`src/rtl/issue_controller.sv`:
```
// In-order issue/sequencing controller: decoder handshake, EX (ALU or load), WB, forwarding.
// Optional build macro MEM_TIMEOUT_EN aborts loads that wait TIMEOUT EX cycles without mem_ack.
module issue_controller #(
    parameter int STALL_W = 8,
    parameter int TIMEOUT = 16
) (
    input  logic               clk,
    input  logic               rst,
    input  logic               in_valid,
    output logic               in_ready,
    input  logic [1:0]         in_op,
    input  logic [2:0]         in_rs1,
    input  logic [2:0]         in_rs2,
    input  logic [2:0]         in_rd,
    input  logic               in_regwrite,
    output logic               ex_valid,
    output logic               ex_aluop,
    output logic [2:0]         ex_rs1,
    output logic [2:0]         ex_rs2,
    output logic [2:0]         ex_rd,
    output logic               fwd_rs1,
    output logic               fwd_rs2,
    output logic               mem_req,
    input  logic               mem_ack,
    output logic               wb_valid,
    output logic               wb_we,
    output logic [2:0]         wb_rd,
    output logic               wb_sel,
    output logic [STALL_W-1:0] stall_cycles,
    output logic               mem_err
);

    localparam logic [1:0] OP_ADD  = 2'b01;
    localparam logic [1:0] OP_LOAD = 2'b10;
    localparam logic [1:0] OP_NOP  = 2'b11;
    localparam logic [STALL_W-1:0] STALL_MAX = {STALL_W{1'b1}};
    localparam logic [STALL_W-1:0] STALL_ONE = {{(STALL_W-1){1'b0}}, 1'b1};

    logic               ex_valid_r;
    logic [1:0]         ex_op_r;
    logic [2:0]         ex_rs1_r;
    logic [2:0]         ex_rs2_r;
    logic [2:0]         ex_rd_r;
    logic               ex_wr_r;
    logic               wb_valid_r;
    logic               wb_wr_r;
    logic [2:0]         wb_rd_r;
    logic               wb_sel_r;
    logic [STALL_W-1:0] stall_r;

    logic ex_is_load_s;
    logic expire_s;
    logic ex_done_s;
    logic accept_s;
    logic wb_we_s;

    assign ex_is_load_s = ex_valid_r & (ex_op_r == OP_LOAD);
    assign ex_done_s    = ex_valid_r & (~ex_is_load_s | mem_ack | expire_s);
    assign accept_s     = in_valid & in_ready;
    assign wb_we_s      = wb_valid_r & wb_wr_r;

`ifdef MEM_TIMEOUT_EN
    localparam int CNT_W = $clog2(TIMEOUT + 1);
    localparam logic [CNT_W-1:0] CNT_LAST = CNT_W'(TIMEOUT - 1);
    localparam logic [CNT_W-1:0] CNT_ONE  = {{(CNT_W-1){1'b0}}, 1'b1};

    logic [CNT_W-1:0] tmo_cnt_r;
    logic             mem_err_r;

    // An ack arriving on the expiry cycle wins, so expiry is gated by ~mem_ack.
    assign expire_s = ex_is_load_s & ~mem_ack & (tmo_cnt_r == CNT_LAST);

    // Load wait counter and sticky timeout flag.
    always_ff @(posedge clk) begin
        if (rst) begin
            tmo_cnt_r <= {CNT_W{1'b0}};
            mem_err_r <= 1'b0;
        end else begin
            if (~ex_is_load_s | ex_done_s) begin
                tmo_cnt_r <= {CNT_W{1'b0}};
            end else begin
                tmo_cnt_r <= tmo_cnt_r + CNT_ONE;
            end
            mem_err_r <= mem_err_r | expire_s;
        end
    end

    assign mem_err = mem_err_r;
`else
    assign expire_s = 1'b0;
    assign mem_err  = 1'b0 & (TIMEOUT > 0);
`endif

    // EX and WB pipeline registers.
    always_ff @(posedge clk) begin
        if (rst) begin
            ex_valid_r <= 1'b0;
            ex_op_r    <= 2'b00;
            ex_rs1_r   <= 3'b000;
            ex_rs2_r   <= 3'b000;
            ex_rd_r    <= 3'b000;
            ex_wr_r    <= 1'b0;
            wb_valid_r <= 1'b0;
            wb_wr_r    <= 1'b0;
            wb_rd_r    <= 3'b000;
            wb_sel_r   <= 1'b0;
        end else begin
            if (accept_s) begin
                ex_valid_r <= 1'b1;
                ex_op_r    <= in_op;
                ex_rs1_r   <= in_rs1;
                ex_rs2_r   <= in_rs2;
                ex_rd_r    <= in_rd;
                ex_wr_r    <= in_regwrite & (in_op != OP_NOP);
            end else if (ex_done_s) begin
                ex_valid_r <= 1'b0;
            end
            wb_valid_r <= ex_done_s;
            if (ex_done_s) begin
                wb_wr_r  <= ex_wr_r & ~expire_s;
                wb_rd_r  <= ex_rd_r;
                wb_sel_r <= ex_is_load_s;
            end
        end
    end

    // Saturating count of cycles the decoder is held off.
    always_ff @(posedge clk) begin
        if (rst) begin
            stall_r <= {STALL_W{1'b0}};
        end else if (in_valid & ~in_ready & (stall_r != STALL_MAX)) begin
            stall_r <= stall_r + STALL_ONE;
        end else begin
            stall_r <= stall_r;
        end
    end

    assign in_ready     = ~ex_valid_r | ex_done_s;
    assign ex_valid     = ex_valid_r;
    assign ex_aluop     = ex_valid_r & (ex_op_r == OP_ADD);
    assign ex_rs1       = ex_rs1_r;
    assign ex_rs2       = ex_rs2_r;
    assign ex_rd        = ex_rd_r;
    assign mem_req      = ex_is_load_s;
    assign wb_valid     = wb_valid_r;
    assign wb_we        = wb_we_s;
    assign wb_rd        = wb_rd_r;
    assign wb_sel       = wb_sel_r;
    assign fwd_rs1      = ex_valid_r & wb_we_s & (wb_rd_r == ex_rs1_r);
    assign fwd_rs2      = ex_valid_r & wb_we_s & (wb_rd_r == ex_rs2_r);
    assign stall_cycles = stall_r;

endmodule

```
`config.mk`:
```
export PLATFORM = asap7
export DESIGN_NAME = issue_controller
export DESIGN_NICKNAME = d
export VERILOG_FILES = /design/src/rtl/issue_controller.sv
export SDC_FILE = /design/constraint.sdc
export NUM_CORES = 1
export LEC_CHECK = 0
export BUFFER_PORTS_ARGS = -buffer_cell BUFx3_ASAP7_75t_R
export CAP_MARGIN = 40
export CORE_ASPECT_RATIO = 0.6
export CORE_MARGIN = 0.75
export CORE_UTILIZATION = 45
export CORNER = BC
export CTS_BUF_LIST = BUFx8_ASAP7_75t_R
export CTS_CLUSTER_DIAMETER = 25
export DETAILED_ROUTE_END_ITERATION = 8
export PLACE_DENSITY = 0.69
export RECOVER_POWER = 100
export SLEW_MARGIN = 20
export SYNTH_ARGS = -nofsm -noshare
export SYNTH_HDL_FRONTEND = slang
export SYNTH_SLANG_ARGS = --single-unit
```
`constraint.sdc`:
```
# times in ps, capacitances in fF
create_clock -name clk -period 230 [get_ports clk]
set_input_delay 23 -clock clk [delete_from_list [all_inputs] [get_ports clk]]
set_output_delay 23 -clock clk [all_outputs]
set_load 0.5 [all_outputs]
```
`asap7_excerpts/config.mk`:
```
# Some lines of asap7/config.mk
# The design's config.mk overrides what is set with ?=.
export DONT_USE_CELLS          = *x1p*_ASAP7* *xp*_ASAP7*
export DONT_USE_CELLS          += SDF* ICG*
export MIN_ROUTING_LAYER       ?= M2
export MIN_CLK_ROUTING_LAYER   ?= M4
export MAX_ROUTING_LAYER       ?= M7
```
`asap7_excerpts/tech.lef`:
```
# Some lines of asap7/lef/asap7_tech_1x_201209.lef
LAYER M2
  TYPE ROUTING ;
  DIRECTION HORIZONTAL ;
  WIDTH 0.018 ;
  PITCH 0.045 0.036 ;
END M2
LAYER M3
  TYPE ROUTING ;
  DIRECTION VERTICAL ;
  PITCH 0.036 ;
  WIDTH 0.018 ;
END M3
LAYER M4
  TYPE ROUTING ;
  DIRECTION HORIZONTAL ;
  PITCH 0.048 ;
  WIDTH 0.024 ;
END M4
LAYER M5
  TYPE ROUTING ;
  DIRECTION VERTICAL ;
  PITCH 0.048 ;
  WIDTH 0.024 ;
END M5
LAYER M6
  TYPE ROUTING ;
  DIRECTION HORIZONTAL ;
  PITCH 0.064 ;
  WIDTH 0.032 ;
END M6
LAYER M7
  TYPE ROUTING ;
  DIRECTION VERTICAL ;
  PITCH 0.064 ;
  WIDTH 0.032 ;
  TYPE ROUTING ;
  DIRECTION VERTICAL ;
END M7
# Some lines of asap7/lef/asap7sc7p5t_28_R_1x_220121a.lef
SITE asap7sc7p5t
  CLASS CORE ;
  SIZE 0.054 BY 0.270 ;
END asap7sc7p5t
```
`asap7_excerpts/setRC.tcl`:
```
# Some lines of asap7/setRC.tcl
# kohm/um and fF/um, for estimates until the routed wires are extracted.
set_layer_rc -layer M2 -resistance 4.62311E-02 -capacitance 1.84542E-01
set_layer_rc -layer M3 -resistance 3.63251E-02 -capacitance 1.53955E-01
set_layer_rc -layer M4 -resistance 2.03083E-02 -capacitance 1.89434E-01
set_layer_rc -layer M5 -resistance 1.93005E-02 -capacitance 1.71593E-01
set_layer_rc -layer M6 -resistance 1.18619E-02 -capacitance 1.76146E-01
set_layer_rc -layer M7 -resistance 1.25311E-02 -capacitance 1.47030E-01
set_wire_rc -signal -resistance 3.23151E-02 -capacitance 1.73323E-01
set_wire_rc -clock -resistance 5.13971E-02 -capacitance 1.44549E-01
```
`asap7_excerpts/cells.lib`:
```
/* Parts of the Liberty data used for synthesis and timing (excerpt, values as in the source). It
   holds, for a selection of cell families, the type with the most total area after synthesis of the
   first run. Some cells of the worst setup path after synthesis of the first run are included.
   Delay tables are given for some arcs of that path. Units and nominal conditions, the same in each
   file, are given once. Everything else is left out. */
/* asap7/lib/NLDM/asap7sc7p5t_INVBUF_RVT_FF_nldm_220122.lib.gz */
library (asap7sc7p5t_INVBUF_RVT_FF_nldm_211120) {
  delay_model : table_lookup;
  capacitive_load_unit (1,ff);
  leakage_power_unit : "1pW";
  time_unit : "1ps";
  voltage_unit : "1V";
  nom_temperature : 0;
  nom_voltage : 0.77;
  operating_conditions (PVT_0P77V_0C) {
    process : 1;
    temperature : 0;
    voltage : 0.77;
  }
  cell (INVx1_ASAP7_75t_R) {
    area : 0.04374;
    leakage_power () {
      value : 32.6162;
    }
    pin (Y) {
      direction : output;
      function : "!A";
    }
    pin (A) {
      direction : input;
      capacitance : 0.683716;
    }
  }
}
/* asap7/lib/NLDM/asap7sc7p5t_OA_RVT_FF_nldm_211120.lib.gz */
library (asap7sc7p5t_OA_RVT_FF_nldm_211120) {
  cell (OA211x2_ASAP7_75t_R) {
    area : 0.11664;
    leakage_power () {
      value : 109.87;
    }
    pin (Y) {
      direction : output;
      function : "(A1 * B * C) + (A2 * B * C)";
    }
    pin (A1) {
      direction : input;
      capacitance : 0.541166;
    }
    pin (A2) {
      direction : input;
      capacitance : 0.570419;
    }
    pin (B) {
      direction : input;
      capacitance : 0.437017;
    }
    pin (C) {
      direction : input;
      capacitance : 0.447261;
    }
  }
}
/* asap7/lib/NLDM/asap7sc7p5t_SIMPLE_RVT_FF_nldm_211120.lib.gz */
library (asap7sc7p5t_SIMPLE_RVT_FF_nldm_250407) {
  lu_table_template (delay_template_7x7) {
    variable_1 : input_net_transition;
    variable_2 : total_output_net_capacitance;
  }
  cell (NAND2x1_ASAP7_75t_R) {
    area : 0.08748;
    cell_leakage_power : 73.0228;
    leakage_power () {
      value : 73.0228;
    }
    pin (Y) {
      direction : output;
      function : "(!A) + (!B)";
    }
    pin (A) {
      direction : input;
      capacitance : 1.07898;
    }
    pin (B) {
      direction : input;
      capacitance : 1.08055;
    }
  }
  cell (OR5x1_ASAP7_75t_R) {
    area : 0.11664;
    pin (Y) {
      direction : output;
      function : "(A) + (B) + (C) + (D) + (E)";
      timing () {
        related_pin : "D";
        timing_sense : positive_unate;
        timing_type : combinational;
        cell_fall (delay_template_7x7) {
          index_1 ("5, 10, 20, 40, 80, 160, 320");
          index_2 ("0.72, 1.44, 2.88, 5.76, 11.52, 23.04, 46.08");
          values ( \
            "31.0154, 34.1902, 39.3472, 47.8413, 62.5728, 89.858, 143.277", \
            "31.9488, 35.1254, 40.2692, 48.7728, 63.4906, 90.7866, 144.206", \
            "33.6021, 36.7786, 41.9195, 50.4247, 65.15, 92.4509, 145.871", \
            "36.3921, 39.5975, 44.7668, 53.2798, 68.0244, 95.3381, 148.739", \
            "40.2084, 43.5131, 48.8743, 57.6098, 72.5667, 99.9795, 153.383", \
            "46.3699, 49.8347, 55.3851, 64.3203, 79.5006, 107.21, 160.851", \
            "57.3596, 61.1592, 67.1435, 76.5934, 92.1576, 120.086, 173.673" \
          );
        }
      }
    }
    pin (A) {
      direction : input;
      capacitance : 0.56734;
    }
    pin (B) {
      direction : input;
      capacitance : 0.522478;
    }
    pin (C) {
      direction : input;
      capacitance : 0.520474;
    }
    pin (D) {
      direction : input;
      capacitance : 0.52088;
    }
    pin (E) {
      direction : input;
      capacitance : 0.561649;
    }
  }
}
/* asap7/lib/NLDM/asap7sc7p5t_SEQ_RVT_FF_nldm_220123.lib */
library (asap7sc7p5t_SEQ_RVT_FF_nldm_220123) {
  lu_table_template (delay_template_7x7) {
    variable_1 : input_net_transition;
    variable_2 : total_output_net_capacitance;
  }
  cell (DFFHQNx1_ASAP7_75t_R) {
    area : 0.2916;
    leakage_power () {
      value : 150.698;
    }
    pin (QN) {
      direction : output;
      function : "IQN";
      timing () {
        related_pin : "CLK";
        timing_sense : non_unate;
        timing_type : rising_edge;
        cell_fall (delay_template_7x7) {
          index_1 ("5, 10, 20, 40, 80, 160, 320");
          index_2 ("0.72, 1.44, 2.88, 5.76, 11.52, 23.04, 46.08");
          values ( \
            "32.221, 35.789, 41.5655, 50.4255, 65.2031, 92.4605, 145.878", \
            "33.746, 37.3171, 43.095, 51.954, 66.7169, 93.9906, 147.409", \
            "36.461, 40.0331, 45.8049, 54.6668, 69.46, 96.7046, 150.123", \
            "40.3932, 43.9543, 49.7248, 58.5865, 73.3693, 100.627, 154.045", \
            "45.564, 49.1282, 54.8955, 63.7651, 78.5317, 105.809, 159.231", \
            "52.3004, 55.8437, 61.6145, 70.4879, 85.2735, 112.537, 165.966", \
            "60.604, 64.1543, 69.9242, 78.7897, 93.5819, 120.861, 174.31" \
          );
        }
      }
    }
    pin (CLK) {
      direction : input;
      capacitance : 0.52201;
    }
    pin (D) {
      direction : input;
      capacitance : 0.62135;
    }
    ff (IQN,IQNN) {
      clocked_on : "CLK";
      next_state : "!D";
    }
  }
}
```
# Cells and area after synthesis of the first run, for the excerpt's cell types
# synth_cells_by_type
cell	n	area_um2
DFFHQNx1	27	7.873
OA211x2	16	1.866
NAND2x1	19	1.662
INVx1	32	1.400
OR5x1	2	0.233
types not in the excerpt (19)	61	6.182
all cells	157	19.216

# Worst setup path after synthesis of the first run, arc by arc
# Ideal clock, no wire load.
# synth_launch
kind	register to register
launch_clock_arrival_ps	0.0
# synth_arcs
cell	pins	edges	in_slew_ps	load_cap_fF	arc_delay_ps
DFFHQNx1	CLK -> QN	rise -> fall	0.0	4.21	44.1
OR5x1	D -> Y	fall -> fall	31.0	2.24	41.2
OR5x1	E -> Y	fall -> fall	19.5	4.08	45.6
OR3x1	C -> Y	fall -> fall	28.3	1.09	24.7
AOI21x1	A2 -> Y	fall -> rise	10.8	0.62	8.6
# synth_path_end
arrival_ps	164.3
required_time_ps	214.9
path_slack_ps	50.6

==> out/summary.txt, run 1 <==
OUTCOME
------------------------------------------------------------------------------------------
Status ...................................................................... complete, no violations

CLOCK TREE
------------------------------------------------------------------------------------------
Count of instances resized after the clock tree is built ....................            0
Clock edge transition at the registers on the reported setup and hold paths .        15 ps
Clock latency of the later-clocked register in the worst-skew pair ..........        36 ps
Level count of the clock H-tree .............................................            1
Num CTS Buffers .............................................................            3
Cell at the root of the clock tree .......................................... BUFx8_ASAP7_75t_R
Number of setup buffers added after CTS .....................................            0
Number of clock sinks seen by CTS ...........................................           27
Clock tree from TritonCTS ...................................................        built
Deepest clock path buffer count .............................................            2

ROUTE
------------------------------------------------------------------------------------------
Drt pass-1 iters ............................................................            2
M3 WL .......................................................................       153 um
Routed wirelength normalized by instance count ..............................      1.56 um
M2 wire length ..............................................................       162 um
Number of nets still failing antenna checks after routing ...................            0
DR vias/cell ................................................................         6.26
Via count ...................................................................         1471
Sum of routed wire length over all layers ...................................       366 um
Drc violations ..............................................................            0
Length of routed M4 wiring ..................................................        33 um
Starting DRC count in detailed routing ......................................           17

CRITICAL PATH
------------------------------------------------------------------------------------------
Nature of the critical path endpoint ........................................         flop
Worst reg2reg path endpoint ................................................. stall_cycles[6]
Crit-path slowest cell ...................................................... DFFHQNx1_ASAP7_75t_R
Timing startpoint of the critical path ...................................... stall_cycles[0]
Required time of the critical path ..........................................       264 ps
R2r setup slk ...............................................................        44 ps
Critical R2R Launch ......................................................... stall_cycles[0]
Cell breakdown of the critical path ......................................... OR5x1, OR5x1, OR4x1, AND3x2
Worst setup path end ........................................................ stall_cycles[6]
CP Launch Type ..............................................................         flop
Slowest cell delay on critical path .........................................        50 ps
R2r worst-path depth ........................................................            4
Most Frequent Cell on Critical Path ......................................... OR5x1_ASAP7_75t_R
Largest fanout on the critical path .........................................            6
Critical path arrival .......................................................       220 ps
Worst Setup Path Type ....................................................... flop to flop

LOGIC SYNTHESIS
------------------------------------------------------------------------------------------
Instance count of the mapped netlist ........................................          157
Post-Syn Nets ...............................................................          173
Cell area after synthesis ...................................................     19.2 um2
Yosys warning total .........................................................            1
Post-synthesis sequential element count .....................................           27
Number of distinct standard cells referenced by the synthesized netlist .....           24
Area contributors post-synth ................................................ DFFHQNx1_ASAP7_75t_R 41%, OA211x2_ASAP7_75t_R 9.7%, NAND2x1_ASAP7_75t_R 8.6%
Fraction of post-synthesis cell area in the top cell type by area ...........        41.0%
Cell type with the highest aggregate area in the netlist .................... DFFHQNx1_ASAP7_75t_R
Syn avg cell area ...........................................................    0.122 um2
Share of synthesized area occupied by flip-flops and latches ................        41.0%

FLOORPLANNING
------------------------------------------------------------------------------------------
Placeable core region .......................................................     40.9 um2
DIE WIDTH ...................................................................      9.94 um
Total die area ..............................................................     65.2 um2
Ports .......................................................................           46
Initial Utilization .........................................................        46.9%
Die height ..................................................................      6.56 um
Count of standard-cell rows .................................................           18

POWER AND IR DROP
------------------------------------------------------------------------------------------
Sw frac .....................................................................        24.1%
Cell Int Power ..............................................................   0.000282 W
Peak supply drop ............................................................      6330 uV
Combinational share of power ................................................        15.5%
Sequential power share ......................................................        53.1%
Static Leakage ..............................................................      14.7 nW
Fraction of power consumed by the clock network .............................        31.4%
Switching component of the power ............................................  0.0000892 W
Cell area power density ..................................................... 15600 mW/mm2

PLACED DESIGN
------------------------------------------------------------------------------------------
DP HPWL .....................................................................       281 um
RD Place Congestion .........................................................        0.524
Placed cell area ............................................................     23.6 um2
Count of input and output buffers ...........................................           44

GLOBAL ROUTING
------------------------------------------------------------------------------------------
Maximum number of pins on one net before global-route repair ................           24
Number of global-route vias before repair ...................................         1350
M4 track utilization from global routing ....................................        3.43%
Wire length of the first global-routing pass ................................       580 um
Most congested layer reported by global routing .............................           M2
Global Route M3 Usage .......................................................        12.2%
Overall fraction of global-route tracks in use ..............................        6.94%
Sum of overflow across all layers after global routing ......................            0
M2 layer usage reported by global route .....................................        16.4%

STA
------------------------------------------------------------------------------------------
Final number of hold-violating endpoints ....................................            0
Post-route setup TNS ........................................................         0 ps
RSZ-0062 raised after global routing ........................................           no
Relative slew slack .........................................................        74.5%
Final-report setup violation count ..........................................            0
Min cycle time layout .......................................................       186 ps
Ratio of final minimum period to clock period ...............................        80.8%
Upper clock frequency limit .................................................     5380 MHz
Max-slew violation count ....................................................            0
Slew of the pin with the lowest slew margin .................................      81.7 ps
Setup Skew ..................................................................      2.12 ps

FINAL LAYOUT
------------------------------------------------------------------------------------------
Area delta synth->final .....................................................        24.1%
Fin nets ....................................................................          216
Fraction of final layout cells sized beyond drive strength 1 ................        40.7%
Leading cell types in the layout, fill and taps excluded .................... 33 x INVx1_ASAP7_75t_R, 30 x BUFx2_ASAP7_75t_R, 27 x DFFHQNx1_ASAP7_75t_R
Antenna diode count .........................................................            0
Leading cell type in the layout, fill and taps excluded ..................... INVx1_ASAP7_75t_R
Finished layout cell area ...................................................     23.8 um2

FLOW RUN
------------------------------------------------------------------------------------------
Max-capacitance violation count .............................................            0

MIN PATH
------------------------------------------------------------------------------------------
Class of the worst hold path ................................................ input port to flop

flip-flops by register name (all words and copies together), names as in the netlist:
| signal | flops |
|---|---|
| stall_cycles | 8 |
| ex_rd | 3 |
| ex_rs1 | 3 |
| ex_rs2 | 3 |
| wb_rd | 3 |
| ex_op_r | 2 |
| ex_valid | 1 |
| ex_wr_r | 1 |
| wb_sel | 1 |
| wb_valid | 1 |
| wb_wr_r | 1 |
stage by stage:
step	cells	util, %	setup slack [ps]	total power [W]	hold slack, ps
after floorplan	157	-	50.6	0.000240	17.7
after global placement	230	57.7	45.4	0.000262	32.5
after detailed placement	230	57.7	43.1	0.000262	32.3
after CTS	235	59.3	43.9	0.000374	3.82
after global routing	235	58.2	40.5	0.000379	3.38
final	235	58.2	44.2	0.000371	3.02
worst max-delay path, delay by kind of cell (launching register included):
| kind | cells | cell delay, ps |
|---|---|---|
| DFF | 1 | 50 |
| and+or+nand+nor | 4 | 134 |
timing repair:
item	CTS	global route
hold buffers	1	0
hold endpoints to repair	1	0
setup endpoints to repair	0	0
cell families (layout without fill, tap and decap cells):
kind of cell	count (synthesis)	after routing	share of synthesized area [%]
flip-flops	27	27	41.0
AND/OR/NAND/NOR	56	56	26.9
buffers and inverters	40	82	10.3
other	1	1	0.228
XOR/XNOR	6	6	5.01
AO/OA/AOI/OAI	27	27	16.6
routing by layer:
metal | part of all wire (%) | vias up
M1 | - | 599
M2 | 44 | 749
M3 | 42 | 96
M4 | 9.0 | 27
M5 | 4.4 | 0
M6 | 0 | 0
M7 | 0 | -
Yosys cell counts (all sizes together):
| cell type | n |
|---|---|
| AND2 | 2 |
| AND3 | 9 |
| AND4 | 4 |
| AND5 | 2 |
| AO21 | 5 |
| AO31 | 1 |
| AOI21 | 1 |
| BUF | 8 |
| DFFHQN | 27 |
| INV | 32 |
| NAND2 | 19 |
| NOR2 | 7 |
| OA21 | 2 |
| OA211 | 16 |
| OA31 | 1 |
| OAI21 | 1 |
| OR2 | 2 |
| OR3 | 5 |
| OR4 | 4 |
| OR5 | 2 |
| TIELO | 1 |
| XNOR2 | 6 |
power groups by stage:
stage	clock [W]	sequential, W	combinational, W
3_3_place_gp	0	0.000202	0.0000596
2_1_floorplan	0	0.000200	0.0000400
4_1_cts	0.000117	0.000197	0.0000605
3_5_place_dp	0	0.000202	0.0000600
5_1_grt	0.000122	0.000198	0.0000602
6_report	0.000116	0.000197	0.0000573
area by class of cell:
type                       instances  area (um2)
clock buffer                       3       0.525
timing repair buffer              46        3.59
sequential                        27        7.87
tie                                1      0.0437
tap                               36        1.05
multi-input combinational         89        9.32
clock inverter                     1      0.0437
inverter                          32        1.40
fill                             250        17.1
worst min-delay path by stage:
stage / startpoint / end / slack (ps) / depth (start not counted)
6_report: in_valid / ex_valid / 3 / 2
5_1_grt: in_valid / ex_valid / 3 / 2
3_5_place_dp: rst / stall_cycles[7] / 32 / 2
4_1_cts: in_valid / ex_valid / 4 / 2
2_1_floorplan: rst / stall_cycles[7] / 18 / 1
3_3_place_gp: rst / stall_cycles[7] / 33 / 2
Note: power is estimated with default switching activity, not from simulation.
==> run 2: changes to the inputs <==
- ABC_AREA: not set -> 1
- PLACE_DENSITY: 0.69 -> 0.71
- clock period: 230 -> 164 ps (I/O delays scaled with it)
==> run 2 against run 1 <==
Effect of this change: utilization up 4.4 points; clock skew down 0.12 ps; final cell count up 12%; die area up 10%; sequential cell count unchanged; first-iteration DRC count up 59%; worst setup slack worse by 44 ps; via count up 3.5%; combinational power up 76%; critical path type is now flop to primary output; largest power group unchanged.
==> out/summary.txt, run 2 <==
PLACED DESIGN
------------------------------------------------------------------------------------------
Count of input and output buffers ...........................................           44   unchanged
Placed cell area ............................................................     27.1 um2   +15%
DP HPWL .....................................................................       311 um   +10%
Worst setup slack before clock tree synthesis ...............................      2.83 ps   -40.3 ps
RD Place Congestion .........................................................        0.577   +10%

CRITICAL PATH
------------------------------------------------------------------------------------------
Nature of the critical path endpoint ........................................ primary output
Critical R2R Launch .........................................................     ex_valid
Largest fanout on the critical path .........................................            5   -1
Worst Setup Path Type ....................................................... flop to primary output
Required time of the critical path ..........................................       148 ps   -117 ps
Timing startpoint of the critical path ......................................     ex_valid
Critical path arrival .......................................................       147 ps   -73 ps
CP Launch Type ..............................................................         flop

CLOCK TREE
------------------------------------------------------------------------------------------
Clock edge transition at the registers on the reported setup and hold paths .        14 ps   about the same
Cell at the root of the clock tree .......................................... BUFx8_ASAP7_75t_R
Clock latency of the later-clocked register in the worst-skew pair ..........        36 ps   about the same
Deepest clock path buffer count .............................................            2   unchanged
Clock tree from TritonCTS ...................................................        built
Num CTS Buffers .............................................................            3   unchanged
Number of clock sinks seen by CTS ...........................................           27   unchanged
Level count of the clock H-tree .............................................            1   unchanged

STA
------------------------------------------------------------------------------------------
Post-route worst setup slack ................................................     0.253 ps   -43.9 ps
Relative slew slack .........................................................        82.7%   +8.3 points
Upper clock frequency limit .................................................     6110 MHz
RSZ-0062 raised after global routing ........................................          yes
Max-slew violation count ....................................................            0   unchanged
Min cycle time layout .......................................................       164 ps
Final number of hold-violating endpoints ....................................            0   unchanged
Final-report setup violation count ..........................................            0   unchanged
Ratio of final minimum period to clock period ...............................        99.8%
Slew of the pin with the lowest slew margin .................................      55.2 ps   -26.5 ps
Setup Skew ..................................................................      2.00 ps   -0.119 ps
Hold_ws .....................................................................      1.21 ps   -1.81 ps

ROUTE
------------------------------------------------------------------------------------------
Length of routed M4 wiring ..................................................        30 um   -9.1%
Starting DRC count in detailed routing ......................................           27   +10
Drt pass-1 iters ............................................................            2   unchanged
M3 WL .......................................................................       174 um   +14%
Routed wirelength normalized by instance count ..............................      1.47 um   -5.8%
DR vias/cell ................................................................         5.79   -7.5%
Sum of routed wire length over all layers ...................................       386 um   +5.5%
Number of nets still failing antenna checks after routing ...................            0   unchanged
M2 wire length ..............................................................       166 um   +2.5%
Via count ...................................................................         1523   +3.5%
Drc violations ..............................................................            0   unchanged

POWER AND IR DROP
------------------------------------------------------------------------------------------
Peak supply drop ............................................................      5670 uV   -10%
Static Leakage ..............................................................      17.6 nW   +19%
Cell area power density ..................................................... 18900 mW/mm2   +21%

LOGIC SYNTHESIS
------------------------------------------------------------------------------------------
Cell with the most instances after synthesis ................................ DFFHQNx1_ASAP7_75t_R
Instance count of the mapped netlist ........................................          159   +1.3%
Number of distinct standard cells referenced by the synthesized netlist .....           28   +17%
Prevailing post-synth register cell ......................................... DFFHQNx1_ASAP7_75t_R
Cell type with the highest aggregate area in the netlist .................... DFFHQNx1_ASAP7_75t_R
Post-Syn Nets ...............................................................          175   +1.2%
Share of synthesized area occupied by flip-flops and latches ................        36.4%   -4.6 points
Syn avg cell area ...........................................................    0.136 um2   +11%
Yosys warning total .........................................................            1   unchanged
Fraction of post-synthesis cell area in the top cell type by area ...........        36.4%   -4.6 points
Area contributors post-synth ................................................ DFFHQNx1_ASAP7_75t_R 36%, AOI21x1_ASAP7_75t_R 11%, OAI21x1_ASAP7_75t_R 9.2%
Share of async-settable or async-resettable flops after synthesis ...........           0%   unchanged
Post-synthesis sequential element count .....................................           27   unchanged
Cell area after synthesis ...................................................     21.6 um2   +13%
Most frequent cells after synthesis ......................................... 27 x DFFHQNx1_ASAP7_75t_R, 25 x INVx1_ASAP7_75t_R, 21 x AOI21x1_ASAP7_75t_R

FINAL LAYOUT
------------------------------------------------------------------------------------------
Leading cell type in the layout, fill and taps excluded ..................... BUFx3_ASAP7_75t_R
Leading cell types in the layout, fill and taps excluded .................... 39 x BUFx3_ASAP7_75t_R, 26 x INVx1_ASAP7_75t_R, 24 x DFFHQNx1_ASAP7_75t_R, 24 x BUFx2_ASAP7_75t_R, 21 x AOI21x1_ASAP7_75t_R
Number of flip-flops under the largest register name ........................            8   unchanged
Finished layout cell area ...................................................     28.6 um2   +20%
Fin nets ....................................................................          242   +12%
Layout fillers ..............................................................          241   -3.6%
Area delta synth->final .....................................................        32.4%
Fraction of final layout cells sized beyond drive strength 1 ................        46.2%   +5.5 points
Antenna diode count .........................................................            0   unchanged

FLOORPLANNING
------------------------------------------------------------------------------------------
Ports .......................................................................           46   unchanged
Placeable core region .......................................................     45.7 um2   +12%
Total die area ..............................................................     71.8 um2   +10%
DIE WIDTH ...................................................................      10.4 um   +5.2%
Count of standard-cell rows .................................................           19   +1
Die height ..................................................................      6.87 um   +4.7%
Initial Utilization .........................................................        47.3%   +0.37 points

MIN PATH
------------------------------------------------------------------------------------------
Class of the worst hold path ................................................ input port to flop
Source of the worst hold timing path ........................................     in_op[1]

GLOBAL ROUTING
------------------------------------------------------------------------------------------
Maximum number of pins on one net before global-route repair ................           17   -29%
Overall fraction of global-route tracks in use ..............................        7.00%   +0.059 points
Wire length of the first global-routing pass ................................       664 um   +14%
Number of global-route vias before repair ...................................         1572   +16%
Sum of overflow across all layers after global routing ......................            0   unchanged

FLOW RUN
------------------------------------------------------------------------------------------
Max-capacitance violation count .............................................            0   unchanged

OUTCOME
------------------------------------------------------------------------------------------
Status ...................................................................... complete, no violations

## run 2: cell types whose count changed after synthesis, moves of 5 or more
| cell | delta |
|---|---|
| AOI21x1_ASAP7_75t_R | +20 |
| OAI21x1_ASAP7_75t_R | +16 |
| OA211x2_ASAP7_75t_R | -15 |
| NAND2x1_ASAP7_75t_R | -9 |
| INVx1_ASAP7_75t_R | -7 |
| AND3x1_ASAP7_75t_R | -6 |
| BUFx2_ASAP7_75t_R | -5 |
| NOR2x1_ASAP7_75t_R | +5 |
| OR3x1_ASAP7_75t_R | -5 |
## run 2: worst paths after layout
kind	slack, ps	end	cells past startpoint
setup / recovery	0.3	in_ready	4
setup reg to reg	5	ex_rs2[1]	7
hold / removal	1	ex_wr_r	3
hold reg to reg	36	ex_rd[1]	1
## run 2: worst max-delay path: stages, from the launching register on
cell	delay, ps
DFFHQNx2_ASAP7_75t_R	44
BUFx3_ASAP7_75t_R	17
NOR2x2_ASAP7_75t_R	10
NAND3x2_ASAP7_75t_R	21
BUFx3_ASAP7_75t_R	18
## run 2: through the flow
stage               cells  total power [W]  TNS (ps)  util [%]
global placement      245         0.000379         0      59.3
CTS                   261         0.000545         0      62.6
floorplan             159         0.000342         0         -
detailed placement    245         0.000380         0      59.3
finish                263         0.000540         0      62.6
global route          263         0.000554     -12.9      62.6
## run 2: cell families (layout without fill, tap and decap cells)
family	count (synthesis)	after routing	synth area share (%)
buffers and inverters	34	100	8.36
and+or+nand+nor	42	42	23.1
AOI/OAI and AO/OA	45	45	24.5
other	1	1	0.202
DFF	27	27	36.4
xor gates and xnor gates	10	10	7.42
## run 2: layer usage
layer  track usage [%]  up-vias  share of wire, %
M1                   -      629                 -
M2                15.5      791                43
M3                13.5       76                45
M4                2.80       27               7.8
M5                2.53        0               3.9
M6                   0        0                 0
M7                   0        -                 0
## run 2: timing repair
action,CTS,global route
pin swaps,0,0
resized for setup,2,4
setup endpoints to repair,3,11
setup buffers,2,1
cloned,0,1
hold endpoints to repair,10,0
hold buffers,10,0
## run 2: cell type report
| class | count | area (um2) | share of cell area, % |
|---|---|---|---|
| timing repair buffer | 67 | 5.74 | 20.1 |
| inverter | 29 | 1.36 | 4.74 |
| tie | 1 | 0.0437 | 0.153 |
| multi-input combinational | 97 | 11.9 | 41.5 |
| sequential | 27 | 7.92 | 27.6 |
| tap | 38 | 1.11 | 3.87 |
| clock buffer | 3 | 0.525 | 1.83 |
| clock inverter | 1 | 0.0437 | 0.153 |
## run 2: where the power goes
part	internal, W	total (W)	leakage (nW)	switching (W)
Sequential	0.000262	0.000277	4.50	0.0000149
Combinational	0.0000546	0.000101	12.6	0.0000463
Clock	0.0000849	0.000162	0.473	0.0000775
Total	0.000401	0.000540	17.6	0.000139
